[config.mk]
export PLATFORM = asap7
export DESIGN_NAME = fifo8x9_stream_ctrl
export DESIGN_NICKNAME = d
export VERILOG_FILES = /design/src/rtl/fifo8x9_stream_ctrl.sv
export SDC_FILE = /design/constraint.sdc
export NUM_CORES = 1
export LEC_CHECK = 0
export BUFFER_PORTS_ARGS = -buffer_cell BUFx4_ASAP7_75t_R
export CORE_MARGIN = 1.2
export CORE_UTILIZATION = 53
export CORNER = TC
export CTS_BUF_LIST = BUFx16f_ASAP7_75t_R
export DETAILED_ROUTE_END_ITERATION = 12
export GPL_TIMING_DRIVEN = 0
export PLACE_DENSITY = 0.81
export SYNTH_ARGS = -nofsm -noshare
export SYNTH_HDL_FRONTEND = slang
export SYNTH_SLANG_ARGS = --single-unit
[constraint.sdc]
# times in ps, capacitances in fF
create_clock -name clk -period 536 [get_ports clk]
set_input_delay 26.8 -clock clk [delete_from_list [all_inputs] [get_ports clk]]
set_output_delay 26.8 -clock clk [all_outputs]
set_load 3 [all_outputs]
[src/rtl/fifo8x9_stream_ctrl.sv]
// fifo8x9_stream_ctrl: access controller for a pointer-driven 256x9 FIFO array.
// Turns valid/ready streams into wren/rden pulses, tracks array occupancy and
// re-times the array's one-cycle read latency through a 2-entry skid buffer.
module fifo8x9_stream_ctrl #(
  parameter int unsigned DATA_W = 9,
  parameter int unsigned ADDR_W = 8,
  parameter int unsigned DEPTH  = 256
) (
  input  logic              clk,
  input  logic              rst,
  input  logic              flush,
  input  logic              s_valid,
  output logic              s_ready,
  input  logic [DATA_W-1:0] s_data,
  output logic              m_valid,
  input  logic              m_ready,
  output logic [DATA_W-1:0] m_data,
  output logic              wren,
  output logic              WrInc,
  output logic [DATA_W-1:0] fifo_din,
  output logic              rden,
  output logic              RdInc,
  input  logic [DATA_W-1:0] fifo_dout,
  output logic              RdPtrClr,
  output logic              WrPtrClr,
  output logic [ADDR_W:0]   count,
  output logic              full,
  output logic              empty
);

  localparam int unsigned CNT_W = ADDR_W + 1;

  typedef enum logic {ST_CLR = 1'b0, ST_RUN = 1'b1} state_t;

  state_t              state_q;
  state_t              state_d;
  logic [CNT_W-1:0]    count_q;
  logic                inflight_q;
  logic [1:0]          buf_cnt_q;
  logic [DATA_W-1:0]   buf0_q;
  logic [DATA_W-1:0]   buf1_q;

  logic                run_c;
  logic                pop_c;
  logic [2:0]          occ_c;

  // Handshake terms shared by the output logic and the datapath
  always_comb begin
    run_c = (state_q == ST_RUN) && !rst && !flush;
    pop_c = (buf_cnt_q != 2'd0) && m_ready;
    occ_c = 3'(buf_cnt_q) + 3'(inflight_q) - 3'(pop_c);
  end

  // State register
  always_ff @(posedge clk) begin
    if (rst) state_q <= ST_CLR;
    else     state_q <= state_d;
  end

  // Next state: one pointer-clear cycle, then run until flushed
  always_comb begin
    state_d = state_q;
    case (state_q)
      ST_CLR:  state_d = ST_RUN;
      ST_RUN:  if (flush) state_d = ST_CLR;
      default: state_d = ST_CLR;
    endcase
  end

  // FSM outputs: pointer clears, write accept and read issue
  always_comb begin
    RdPtrClr = 1'b0;
    WrPtrClr = 1'b0;
    s_ready  = 1'b0;
    rden     = 1'b0;
    if (state_q == ST_CLR && !rst) begin
      RdPtrClr = 1'b1;
      WrPtrClr = 1'b1;
    end
    if (run_c) begin
      s_ready = (count_q != CNT_W'(DEPTH));
      rden    = (count_q != CNT_W'(0)) && (occ_c < 3'd2);
    end
    wren     = s_valid && s_ready;
    WrInc    = wren;
    RdInc    = rden;
    fifo_din = s_data;
  end

  // Occupancy, read-in-flight flag and skid buffer
  always_ff @(posedge clk) begin
    if (rst || flush) begin
      count_q    <= '0;
      inflight_q <= 1'b0;
      buf_cnt_q  <= 2'd0;
      if (rst) begin
        buf0_q <= '0;
        buf1_q <= '0;
      end
    end else begin
      count_q    <= count_q + CNT_W'(wren) - CNT_W'(rden);
      inflight_q <= rden;
      case ({inflight_q, pop_c})
        2'b10: begin
          if (buf_cnt_q == 2'd0) buf0_q <= fifo_dout;
          else                   buf1_q <= fifo_dout;
          buf_cnt_q <= buf_cnt_q + 2'd1;
        end
        2'b01: begin
          buf0_q    <= buf1_q;
          buf_cnt_q <= buf_cnt_q - 2'd1;
        end
        2'b11: begin
          if (buf_cnt_q == 2'd1) begin
            buf0_q <= fifo_dout;
          end else begin
            buf0_q <= buf1_q;
            buf1_q <= fifo_dout;
          end
        end
        default: ;
      endcase
    end
  end

  // Status derived from registered state
  always_comb begin
    count   = count_q;
    full    = (count_q == CNT_W'(DEPTH));
    empty   = (count_q == CNT_W'(0)) && !inflight_q && (buf_cnt_q == 2'd0);
    m_valid = (buf_cnt_q != 2'd0);
    m_data  = buf0_q;
  end

endmodule

* Word level (Yosys, flattened, before mapping)
Cells that the tools add are included.
** Storage, ports and cells
- Latch bits :: 0
- Input bits :: 23
- Memory bits (writable) :: 0
- Logic and storage cells :: 60
- Register bits after elaboration :: 31
- Bits in read-only memories :: 0
- Output and inout bits :: 37
- Memories kept :: 0
** Cells by class
- $add $sub $neg :: 6
- $lt $le $gt $ge :: 1
- Mux-type cells :: 15
- Bitwise logic cells :: 1
- $mul :: 0
- Divide/modulo/power cells :: 0
- Reductions and logical operators :: 21
- Shift-type cells :: 0
- Equality and inequality tests :: 10
** Operators with widths (count)
- two-way mux 9 bit :: 7
- case mux 9 bit (3 select lines) :: 1
- case mux 9 bit (2 select lines) :: 1
- adder 9 x 1 -> 9 bit :: 1
- == test 9 bit, second input constant :: 1
- zero test 9 bit :: 1
- inequality test 3 bit, second input constant :: 3
- inequality test 9 bit, second input constant :: 1
- nonzero test 9 bit :: 1
- subtractor 9 x 1 -> 9 bit :: 1
- logical AND 1 bit :: 8
- == test 2 x 1 -> 1 bit, second input constant :: 2
- == test 2 bit, second input constant :: 2
- two-way mux 1 bit :: 4
- case mux 2 bit (2 select lines) :: 1
- AND reduction 4 bit :: 1
- nonzero test 2 bit :: 2
- nonzero test 4 bit :: 1
- adder 2 x 1 -> 3 bit :: 1
- zero test 1 bit :: 3
- < comparator 3 x 2 -> 1 bit, second input constant :: 1
- AND reduction 3 bit :: 1
- nonzero test 3 bit :: 1
- subtractor 3 x 1 -> 3 bit :: 1
- 7 further kinds :: 7

* Depth between registers and ports, before layout
Gate-level depths: netlist (run 1).
- Word-level depth :: 7
- Mapped depth :: 13
- Mapped depth without buffers :: 12

* Worst setup path before layout (run 1)
No wires, ideal clock.
- Path type :: reg-to-reg
- Start point :: reg count_q[4], in the netlist count[4]
- End point :: reg count_q[8], in the netlist count[8]
- Period minus slack after synthesis :: 435.3 ps
- Path buffers :: 1
- Cell stages (with the launch flop) :: 14
- Required time :: 518.7 ps
- Arrival time :: 418.0 ps
- Setup time :: 17.3 ps
- Setup slack :: 100.7 ps
- Path through :: DFFHQNx1 -> BUFx6f -> AND5x1 -> AND3x4 -> NOR3x2 -> XNOR2x2 -> AND2x2 -> FAx1 -> OA21x2 -> AO21x1 -> NOR3x1 -> AOI21x1 -> XNOR2x2 -> AND2x2
** On the way
- Elaborated cells between the ends (all ways) :: 8
- Those cells by class :: add/sub: 2; eq/ne: 1; mux: 2; reduce/logical: 3
** RTL lines
- start: declaration :: line 37 : logic [CNT_W-1:0] count_q;
- start signal: assignment :: line 101 : count_q <= count_q + CNT_W'(wren) - CNT_W'(rden);
- nonzero test 9 bit :: line 82 : rden = (count_q != CNT_W'(0)) && (occ_c < 3'd2);
- logical AND 1 bit :: line 82
- two-way mux 1 bit :: line 80 : if (run_c) begin
- via RdInc :: line 22 : output logic RdInc,
- subtractor 9 x 1 -> 9 bit :: line 101
The timed path passes the listed nets, and every way through them passes these cells.
A chain may end at the register's enable or synchronous reset.

* Final worst setup path (run 1)
- Start point :: reg count_q[4], in the netlist count[4]
- End point :: reg count_q[8], in the netlist count[8]
** On the way
- Word-level cells in the longest chain between the ends :: 5
- Elaborated cells between the ends (all ways) :: 8
- Those cells by class :: add/sub: 2; eq/ne: 1; mux: 2; reduce/logical: 3
** RTL lines
- inequality test 9 bit :: line 81 : s_ready = (count_q != CNT_W'(DEPTH));
- two-way mux 1 bit :: line 80
- logical AND 1 bit :: line 84 : wren = s_valid && s_ready;
- adder 9 x 1 -> 9 bit :: line 101
- subtractor 9 x 1 -> 9 bit (*) :: line 101
Every way passes the cells marked *; elsewhere a longest branch is shown, timed or not.

==> metrics, run 1 <==
final worst path period share 85.42%; vias 2054; crit-path max FO 10; Compound-Gate Fraction of Synth Area 17.83%; Fillers about 270; Die X 9.622 um; TNS Setup 0 ps; WP data required 572 ps; total power 0.0002031 W; hold_ws 18.01 ps; post-synth top area cell DFFHQNx1; final std cells w/o fill 342; Synth Area per Inst 0.1186 um2; Crit. End Element flip-flop; synthesized netlist cell count 233; net count after synthesis 257; grt peak-use layer M2; Overflow after GRT 0; Final Net Count 313; CTS tree done; First-pass DRT Iterations 4; maximum vdd drop 0.001943 V; vias in the first global route 1989; M3 Use GR a little over an eighth; cell count of the worst reg-to-reg path 13; hold path depth 3; GR M4 Demand/Resource 3.039%; post-synthesis xor/xnor area fraction 8.228%; sequential share of the synthesized area 32.70%; post-synth top area share 32.70%; simple-gate portion of the synthesized area between 20 and 30%; Distinct cells, synth 33; M2 global-route usage 16.68%; Total GRT Usage 7.275%; first-pass GRT wire length between 800 and 900 um; HP Class in2reg; RSZ-0062 raised after global routing false; Power Density 5650 nW/um2; f_max 2184 MHz; DP Wirelength between 400 and 500 um; max cap viols 0; Initial Util a little under three fifths; share of cells above drive strength 1 roughly 43%; Post-CTS Resized 0; CTS sink cnt 31; number of hold buffers added after cts 0; Rows 26; CTS Buf Count 5; endpoints failing setup 0; CP Launch Type flip-flop; core area 50.04 um2; YS warnings 1; Final ANT Viol Nets 0; outcome complete, no violations; Die ar. 92.58 um2; Adder-Cell Fraction of Synth Area 0.7384%; setup bufs post-CTS 0; RePlAce Congestion just over 0.5; Seq cells post-synth 31; Max Slew Vio Count 0; fin util 71.85%; critical path type reg2reg; Die Y 9.622 um; starting DRC count in detailed routing 25; Cells after DPL 334; top cells by area, synth DFFHQNx1, AO21x1, AND3x1, XNOR2x2, INVx1; Final Skew 1.925 ps; Slew @ Worst Pin 94.34 ps; port bufs between 40 and 50; clock slew at reported path FFs 10 ps; static leakage roughly 40 nW; CTS Root Cell BUFx16f; area delta synth->final 30.06%; I/O pin cnt 60; detailed-route DRC error count 0; Rel. slew slack a little over 70%; Longest Clk Path Bufs 2; CP arrival 493 ps; H-tree depth 2; largest net degree at the start of global routing 11; Hold Fails Final Rpt 0; # diodes 0; wire length per cell about 1.5 um; area of the mapped netlist about 28 um2; Clock Latency Late Sink 39 ps; total wire length 515 um; combinational family with the most area after synthesis simple AND/OR/NAND/NOR gates; Vias per Instance 6.006; post-route minimum period approximately 460 ps
cells by family after synthesis:
| logic type | Yosys count |
|---|---|
| AOI/OAI and AO/OA | 51 |
| xor gates and xnor gates | 14 |
| adders and majority gates | 1 |
| buffers and inverters | 59 |
| DFF | 31 |
| and+or+nand+nor | 77 |
metal layers:
layer	vias up	routed length (um)
M1	861	-
M2	1038	211
M3	120	227
M4	35	53
M5	0	23
M6	0	0
M7	-	0
sequential cells by signal, indices dropped and copies added, names as in the netlist:
signal,count
buf1_q,9
buf_cnt_q,2
count,9
inflight_q,1
m_data,9
state_q,1
where the power goes:
| group | total (W) | internal (W) | leakage [nW] | switching, W |
|---|---|---|---|---|
| logic | 0.0000317 | 0.0000169 | 30.6 | 0.0000148 |
| clock network | 0.0000968 | 0.0000659 | 2.74 | 0.0000309 |
| registers | 0.0000747 | 0.0000734 | 6.88 | 0.00000122 |
| total | 0.000203 | 0.000156 | 40.2 | 0.0000469 |
synth_stat cells, drive strengths merged:
library cell and number:
AND2 12, OAI22 1, AND5 3, OR3 4, AO21 36, NOR2 5, AND4 2, OA211 3
OAI21 1, AND3 32, XNOR2 14, NOR3 3, OR4 2, NAND2 6, DFFHQN 31, OR5 1
INV 36, AOI21 4, OA21 4, OA22 2, FA 1, BUF 23, OR2 7
worst paths after layout:
check                                          from             endpoint  slack [ps]
worst max-delay path            count[4]$_SDFF_PP0_  count[8]$_SDFF_PP0_          78
worst min register to register   state_q$_SDFF_PP0_   state_q$_SDFF_PP0_          64
worst min-delay path                            rst   state_q$_SDFF_PP0_          18
worst max register to register  count[4]$_SDFF_PP0_  count[8]$_SDFF_PP0_          78
layout by cell type (no fill, tap or decap), types with 4 or more instances in the layout:
master and n:
AND2x2 11, NOR2x1 5, DFFHQNx1 31, OR2x2 4, AO21x1 36, INVx1 35, AND3x1 30, XNOR2x2 12
BUFx2 20, AOI21x1 4, BUFx16f 5, OA21x2 4, BUFx4 49, NAND2x1 6
final cells by class:
| class | count | area (um2) | area share, % |
|---|---|---|---|
| plain buffers | 23 | 1.837 | 5.109 |
| clock buffers | 5 | 1.604 | 4.461 |
| clock inverters | 3 | 0.1895 | 0.5272 |
| inverters | 36 | 1.589 | 4.420 |
| multi-input cells | 143 | 15.18 | 42.21 |
| flip-flops and latches | 31 | 9.040 | 25.14 |
| well taps | 52 | 1.516 | 4.217 |
| repair buffers | 49 | 5.001 | 13.91 |
critical path, cell delays in order (launching register included):
cell      delay, ps
DFFHQNx1         53
BUFx6f           24
AND5x1           49
AND3x4           37
NOR3x2           23
XNOR2x2          33
AND2x2           22
FAx1             49
OA21x2           37
AO21x1           28
NOR3x1           24
AOI21x1          18
XNOR2x2          36
AND2x2           19
through the flow:
stage	instance area [um2]	setup WS, ps
floorplan	27.64	100.7
global route	35.95	63.72
detailed placement	34.16	80.95
global placement	34.16	84.77
CTS	35.95	79.66
finish	35.95	78.13
Note: power is estimated with default switching activity, not from simulation.
==> run 2, diff against run 1 <==
PLACE_DENSITY = 0.78   (was 0.81)
==> run 2 against run 1 <==
Worst hold slack better by 1.8 ps. Sequential share of layout area unchanged. Final area unchanged. Critical endpoint unchanged.
==> metrics, run 2 (synthesis results as in run 1) <==
Post-CTS Resized 0; M3 routed WL 234 um; hold_ws 19.77 ps; RePlAce Congestion 0.5135; Hold Fails Final Rpt 0; Fillers 288; outcome complete, no violations; setup bufs post-CTS 0; H-tree depth 2; Overflow after GRT 0; I/O pin cnt 60; post-route minimum period 458.4 ps; hold path depth 3; reg2reg setup slack 78 ps; final std cells w/o fill 342; port bufs 49; crit-path max FO 6; vias between 2000 and 2500; max cap viols 0; RSZ-0062 raised after global routing false; maximum vdd drop 0.002435 V; HP Class in2reg; cell count of the worst reg-to-reg path 12; WL M2 between 200 and 250 um; Longest Clk Path Bufs 2; TNS Setup 0 ps; Worst Path Buf+Inv 0; CTS Buf Count 5; commonest non-fill, non-tap cells in the layout BUFx4, AO21x1, INVx1; largest net degree at the start of global routing 11; Initial Util 55.24%; Vias per Instance 6.216; share of cells above drive strength 1 43.10%; Crit. End Element flip-flop; DR WL M4 about 54 um; CTS tree done; Slew @ Worst Pin 91.01 ps; Cell Chain, Critical Path AND5x1, AND3x4, NOR3x2, XNOR2x2, AND2x2, FAx1, OA21x2, AO21x1, NOR3x1, AOI21x1, XNOR2x2, AND2x2; Final Net Count between 300 and 400; wire length per cell 1.538 um; endpoints failing setup 0; CTS sink cnt 31; vias in the first global route 1952; f_max 2182 MHz; area delta synth->final 30.06%; Rel. slew slack 71.56%; Total GRT Usage 7.230%; fin util a little over 70%; commonest non-fill, non-tap cell in the layout BUFx4; clock slew at reported path FFs 10 ps; CTS Root Cell BUFx16f; Final ANT Viol Nets 0; Final Skew approximately 2.8 ps; core area 50.04 um2; Die ar. around 90 um2; top cell family by delay on the critical path simple AND/OR/NAND/NOR gates; final worst path period share 85.51%; Clock Latency Late Sink around 40 ps; CP Launch Type flip-flop; DP Wirelength 415.5 um; CP arrival 493 ps; Cells after DPL 334; WP data required 570 ps; number of hold buffers added after cts 0; # diodes 0; static leakage around 40 nW; Die Y approximately 9.6 um; Slowest Stage Delay on Critical Path 71 ps; first-pass GRT wire length 847 um; starting DRC count in detailed routing between 70 and 80; CP max stage cell DFFHQNx1; critical path type reg2reg; detailed-route DRC error count 0; WP depth 12; total wire length ~530 um; total power approximately 0.00020 W; Rows 26; First-pass DRT Iterations 3; Die X 9.622 um; Max Slew Vio Count 0; Power Density between 5000 and 6000 nW/um2
## run 2: cell counts in the layout (fill, tap and decap cells not counted)
No cell type changed its count.
## run 2: where the power goes
group / total [W] / internal [W] / switching, W
sequential: 0.0000747 / 0.0000734 / 0.00000124
combinational: 0.0000318 / 0.0000169 / 0.0000149
clock: 0.0000972 / 0.0000659 / 0.0000313
## run 2: metal layers
layer	share of wire [%]	vias up	GRT usage [%]
M7	0	-	0
M6	0	0	0
M5	5.3	0	2.597
M4	10	37	2.902
M3	44	130	13.01
M2	40	1097	16.91
M1	-	862	-
## run 2: worst paths after layout
kind	from	to
setup / recovery	count[5]$_SDFF_PP0_	count[8]$_SDFF_PP0_
hold / removal	rst	state_q$_SDFF_PP0_
setup reg to reg	count[5]$_SDFF_PP0_	count[8]$_SDFF_PP0_
hold reg to reg	m_data[3]$_SDFFCE_PP0P_	m_data[3]$_SDFFCE_PP0P_
## run 2: per-stage QoR
stage                     setup WS, ps  instance area (um2)
after floorplan                  100.7                27.64
after global placement           84.51                34.16
after detailed placement         79.94                34.16
after CTS                        79.35                35.95
after global routing             59.81                35.95
final                            77.65                35.95
## run 2: final cells by class
class	instances	area, um2	area share, %
Buffer	23	1.837	5.109
Clock buffer	5	1.604	4.461
Clock inverter	3	0.1895	0.5272
Inverter	36	1.589	4.420
Multi-Input combinational cell	143	15.18	42.21
Sequential cell	31	9.040	25.14
Tap cell	52	1.516	4.217
Timing Repair Buffer	49	5.001	13.91
## run 2: worst register-to-register path: cells and delay by family, from the launching register on
| family | cells | stage delay, ps |
|---|---|---|
| xor+xnor | 2 | 70 |
| flops | 1 | 71 |
| compound gates | 3 | 83 |
| fa+ha+maj | 1 | 47 |
| simple gates | 6 | 183 |
==> run 3, diff against run 2 <==
CORE_UTILIZATION = 54   (was 53)
PLACE_DENSITY = 0.79   (was 0.78)
clock period = 560 ps   (was 536 ps; I/O delays follow)
==> run 3 against run 2 <==
Sequential power shrank 4.3%. Wire length down 0.76%. Critical path depth rose by 1. Critical endpoint unchanged. Largest cell class unchanged.
==> metrics, run 3 (synthesis results as in run 1) <==
outcome complete, no violations; placed instance area between 30 and 40 um2; static leakage 40.20 nW; Final ANT Viol Nets 0; hold-critical path endpoint state_q$_SDFF_PP0_; First-pass DRT Iterations 4; Rows 25; hold path depth 3; RePlAce Congestion 0.5172; vias in the first global route 1858; Die ar. 91.28 um2; Hold Fails Final Rpt 0; H-tree depth 2; Longest Clk Path Bufs 2; Clock Latency Late Sink 40 ps; fin util 75.18%; CTS sink cnt 31; commonest non-fill, non-tap cell in the layout BUFx4; Cells after DPL approximately 330; register area ~9.0 um2; CTS Root Cell BUFx16f; Slew @ Worst Pin approximately 94 ps; final worst path period share about 82%; Rel. slew slack 70.77%; share of cells above drive strength 1 43.10%; M3 routed WL between 200 and 250 um; core area 47.75 um2; WL M2 224 um; Layout Cell Area excl Fill 35.90 um2; Final Net Count 313; vias 2071; DR WL M4 60 um; f_max 2184 MHz; Fillers 272; I/O pin cnt 60; post-route minimum period 457.8 ps; reg2reg setup slack 102 ps; critical path type reg2reg; HP Class in2reg; max cap viols 0; commonest non-fill, non-tap cells in the layout BUFx4, AO21x1, INVx1; number of hold buffers added after cts 0; Final Skew between 2 and 2.5 ps; Post-CTS Resized 0; HP Start rst; detailed-route DRC error count 0; CP Launch Type flip-flop; Crit. End Element flip-flop; setup bufs post-CTS 0; Max Slew Vio Count 0; reg2reg end count[8]$_SDFF_PP0_; port bufs 49; final std cells w/o fill 340; wire length per cell 1.535 um; Power Density about 5400 nW/um2; WP data required 596 ps; total wire length 522 um; Overflow after GRT 0; CTS tree done; Initial Util 57.89%; # diodes 0; first-pass GRT wire length 847 um; CTS Buf Count 5; cell count of the worst reg-to-reg path 13; total power ~0.00019 W; clock slew at reported path FFs 9 ps; DP Wirelength 414.9 um; Vias per Instance between 6 and 7; Die Y between 9 and 10 um; Total GRT Usage around 7.3%; starting DRC count in detailed routing 20; TNS Setup 0 ps; crit-path max FO 10; Crit Reg-Reg Startpoint count[4]$_SDFF_PP0_; area delta synth->final 29.85%; endpoints failing setup 0; maximum vdd drop between 0.0015 and 0.002 V; largest net degree at the start of global routing 11; Die X around 9.6 um; footprint of the multi-input gates 15.18 um2; RSZ-0062 raised after global routing false; CP arrival between 400 and 500 ps
[run 3: cell counts in the layout (fill, tap and decap cells not counted)]
Identical to the previous run, type by type.
[run 3: report_power, final]
| part | internal, W | switching, W |
|---|---|---|
| logic | 0.0000162 | 0.0000141 |
| clock network | 0.0000630 | 0.0000299 |
| registers | 0.0000703 | 0.00000117 |
[run 3: area by class of cell]
| type | instances | area share, % |
|---|---|---|
| Multi-Input combinational cell | 143 | 42.28 |
| Tap cell | 50 | 4.062 |
| Timing Repair Buffer | 49 | 13.93 |
| Clock buffer | 5 | 4.468 |
| Inverter | 36 | 4.427 |
| Clock inverter | 3 | 0.5280 |
| Sequential cell | 31 | 25.18 |
| Buffer | 23 | 5.118 |
[run 3: worst max path at each step]
stage,from,endpoint,slack (ps),cells past startpoint
6_report,count[4]$_SDFF_PP0_,count[8]$_SDFF_PP0_,102,13
4_1_cts,count[5]$_SDFF_PP0_,count[8]$_SDFF_PP0_,105,12
2_1_floorplan,count[4]$_SDFF_PP0_,count[8]$_SDFF_PP0_,125,13
3_3_place_gp,count[5]$_SDFF_PP0_,count[8]$_SDFF_PP0_,108,12
3_5_place_dp,count[5]$_SDFF_PP0_,count[8]$_SDFF_PP0_,105,12
5_1_grt,count[4]$_SDFF_PP0_,count[8]$_SDFF_PP0_,88,13
[run 3: through the flow]
stage | setup WS, ps | hold WS (ps)
2_1_floorplan | 124.7 | 46.52
3_3_place_gp | 108.3 | 60.59
3_5_place_dp | 104.8 | 60.68
4_1_cts | 105.1 | 19.06
5_1_grt | 88.48 | 20.34
6_report | 102.2 | 19.15
[run 3: worst max-delay path, stage by stage, from the launching register on]
cell      delay (ps)
DFFHQNx1          52
BUFx6f            23
AND5x1            49
AND3x4            37
NOR3x2            23
XNOR2x2           33
AND2x2            22
FAx1              48
OA21x2            37
AO21x1            27
NOR3x1            24
AOI21x1           17
XNOR2x2           36
AND2x2            19
[run 3: metal layers]
layer	up-vias	global-route usage, %	share of wire (%)
M2	1046	18.35	43
M6	0	0	0
M4	31	3.425	11
M5	0	2.707	5.0
M1	861	-	-
M7	-	0	0
M3	133	11.73	40
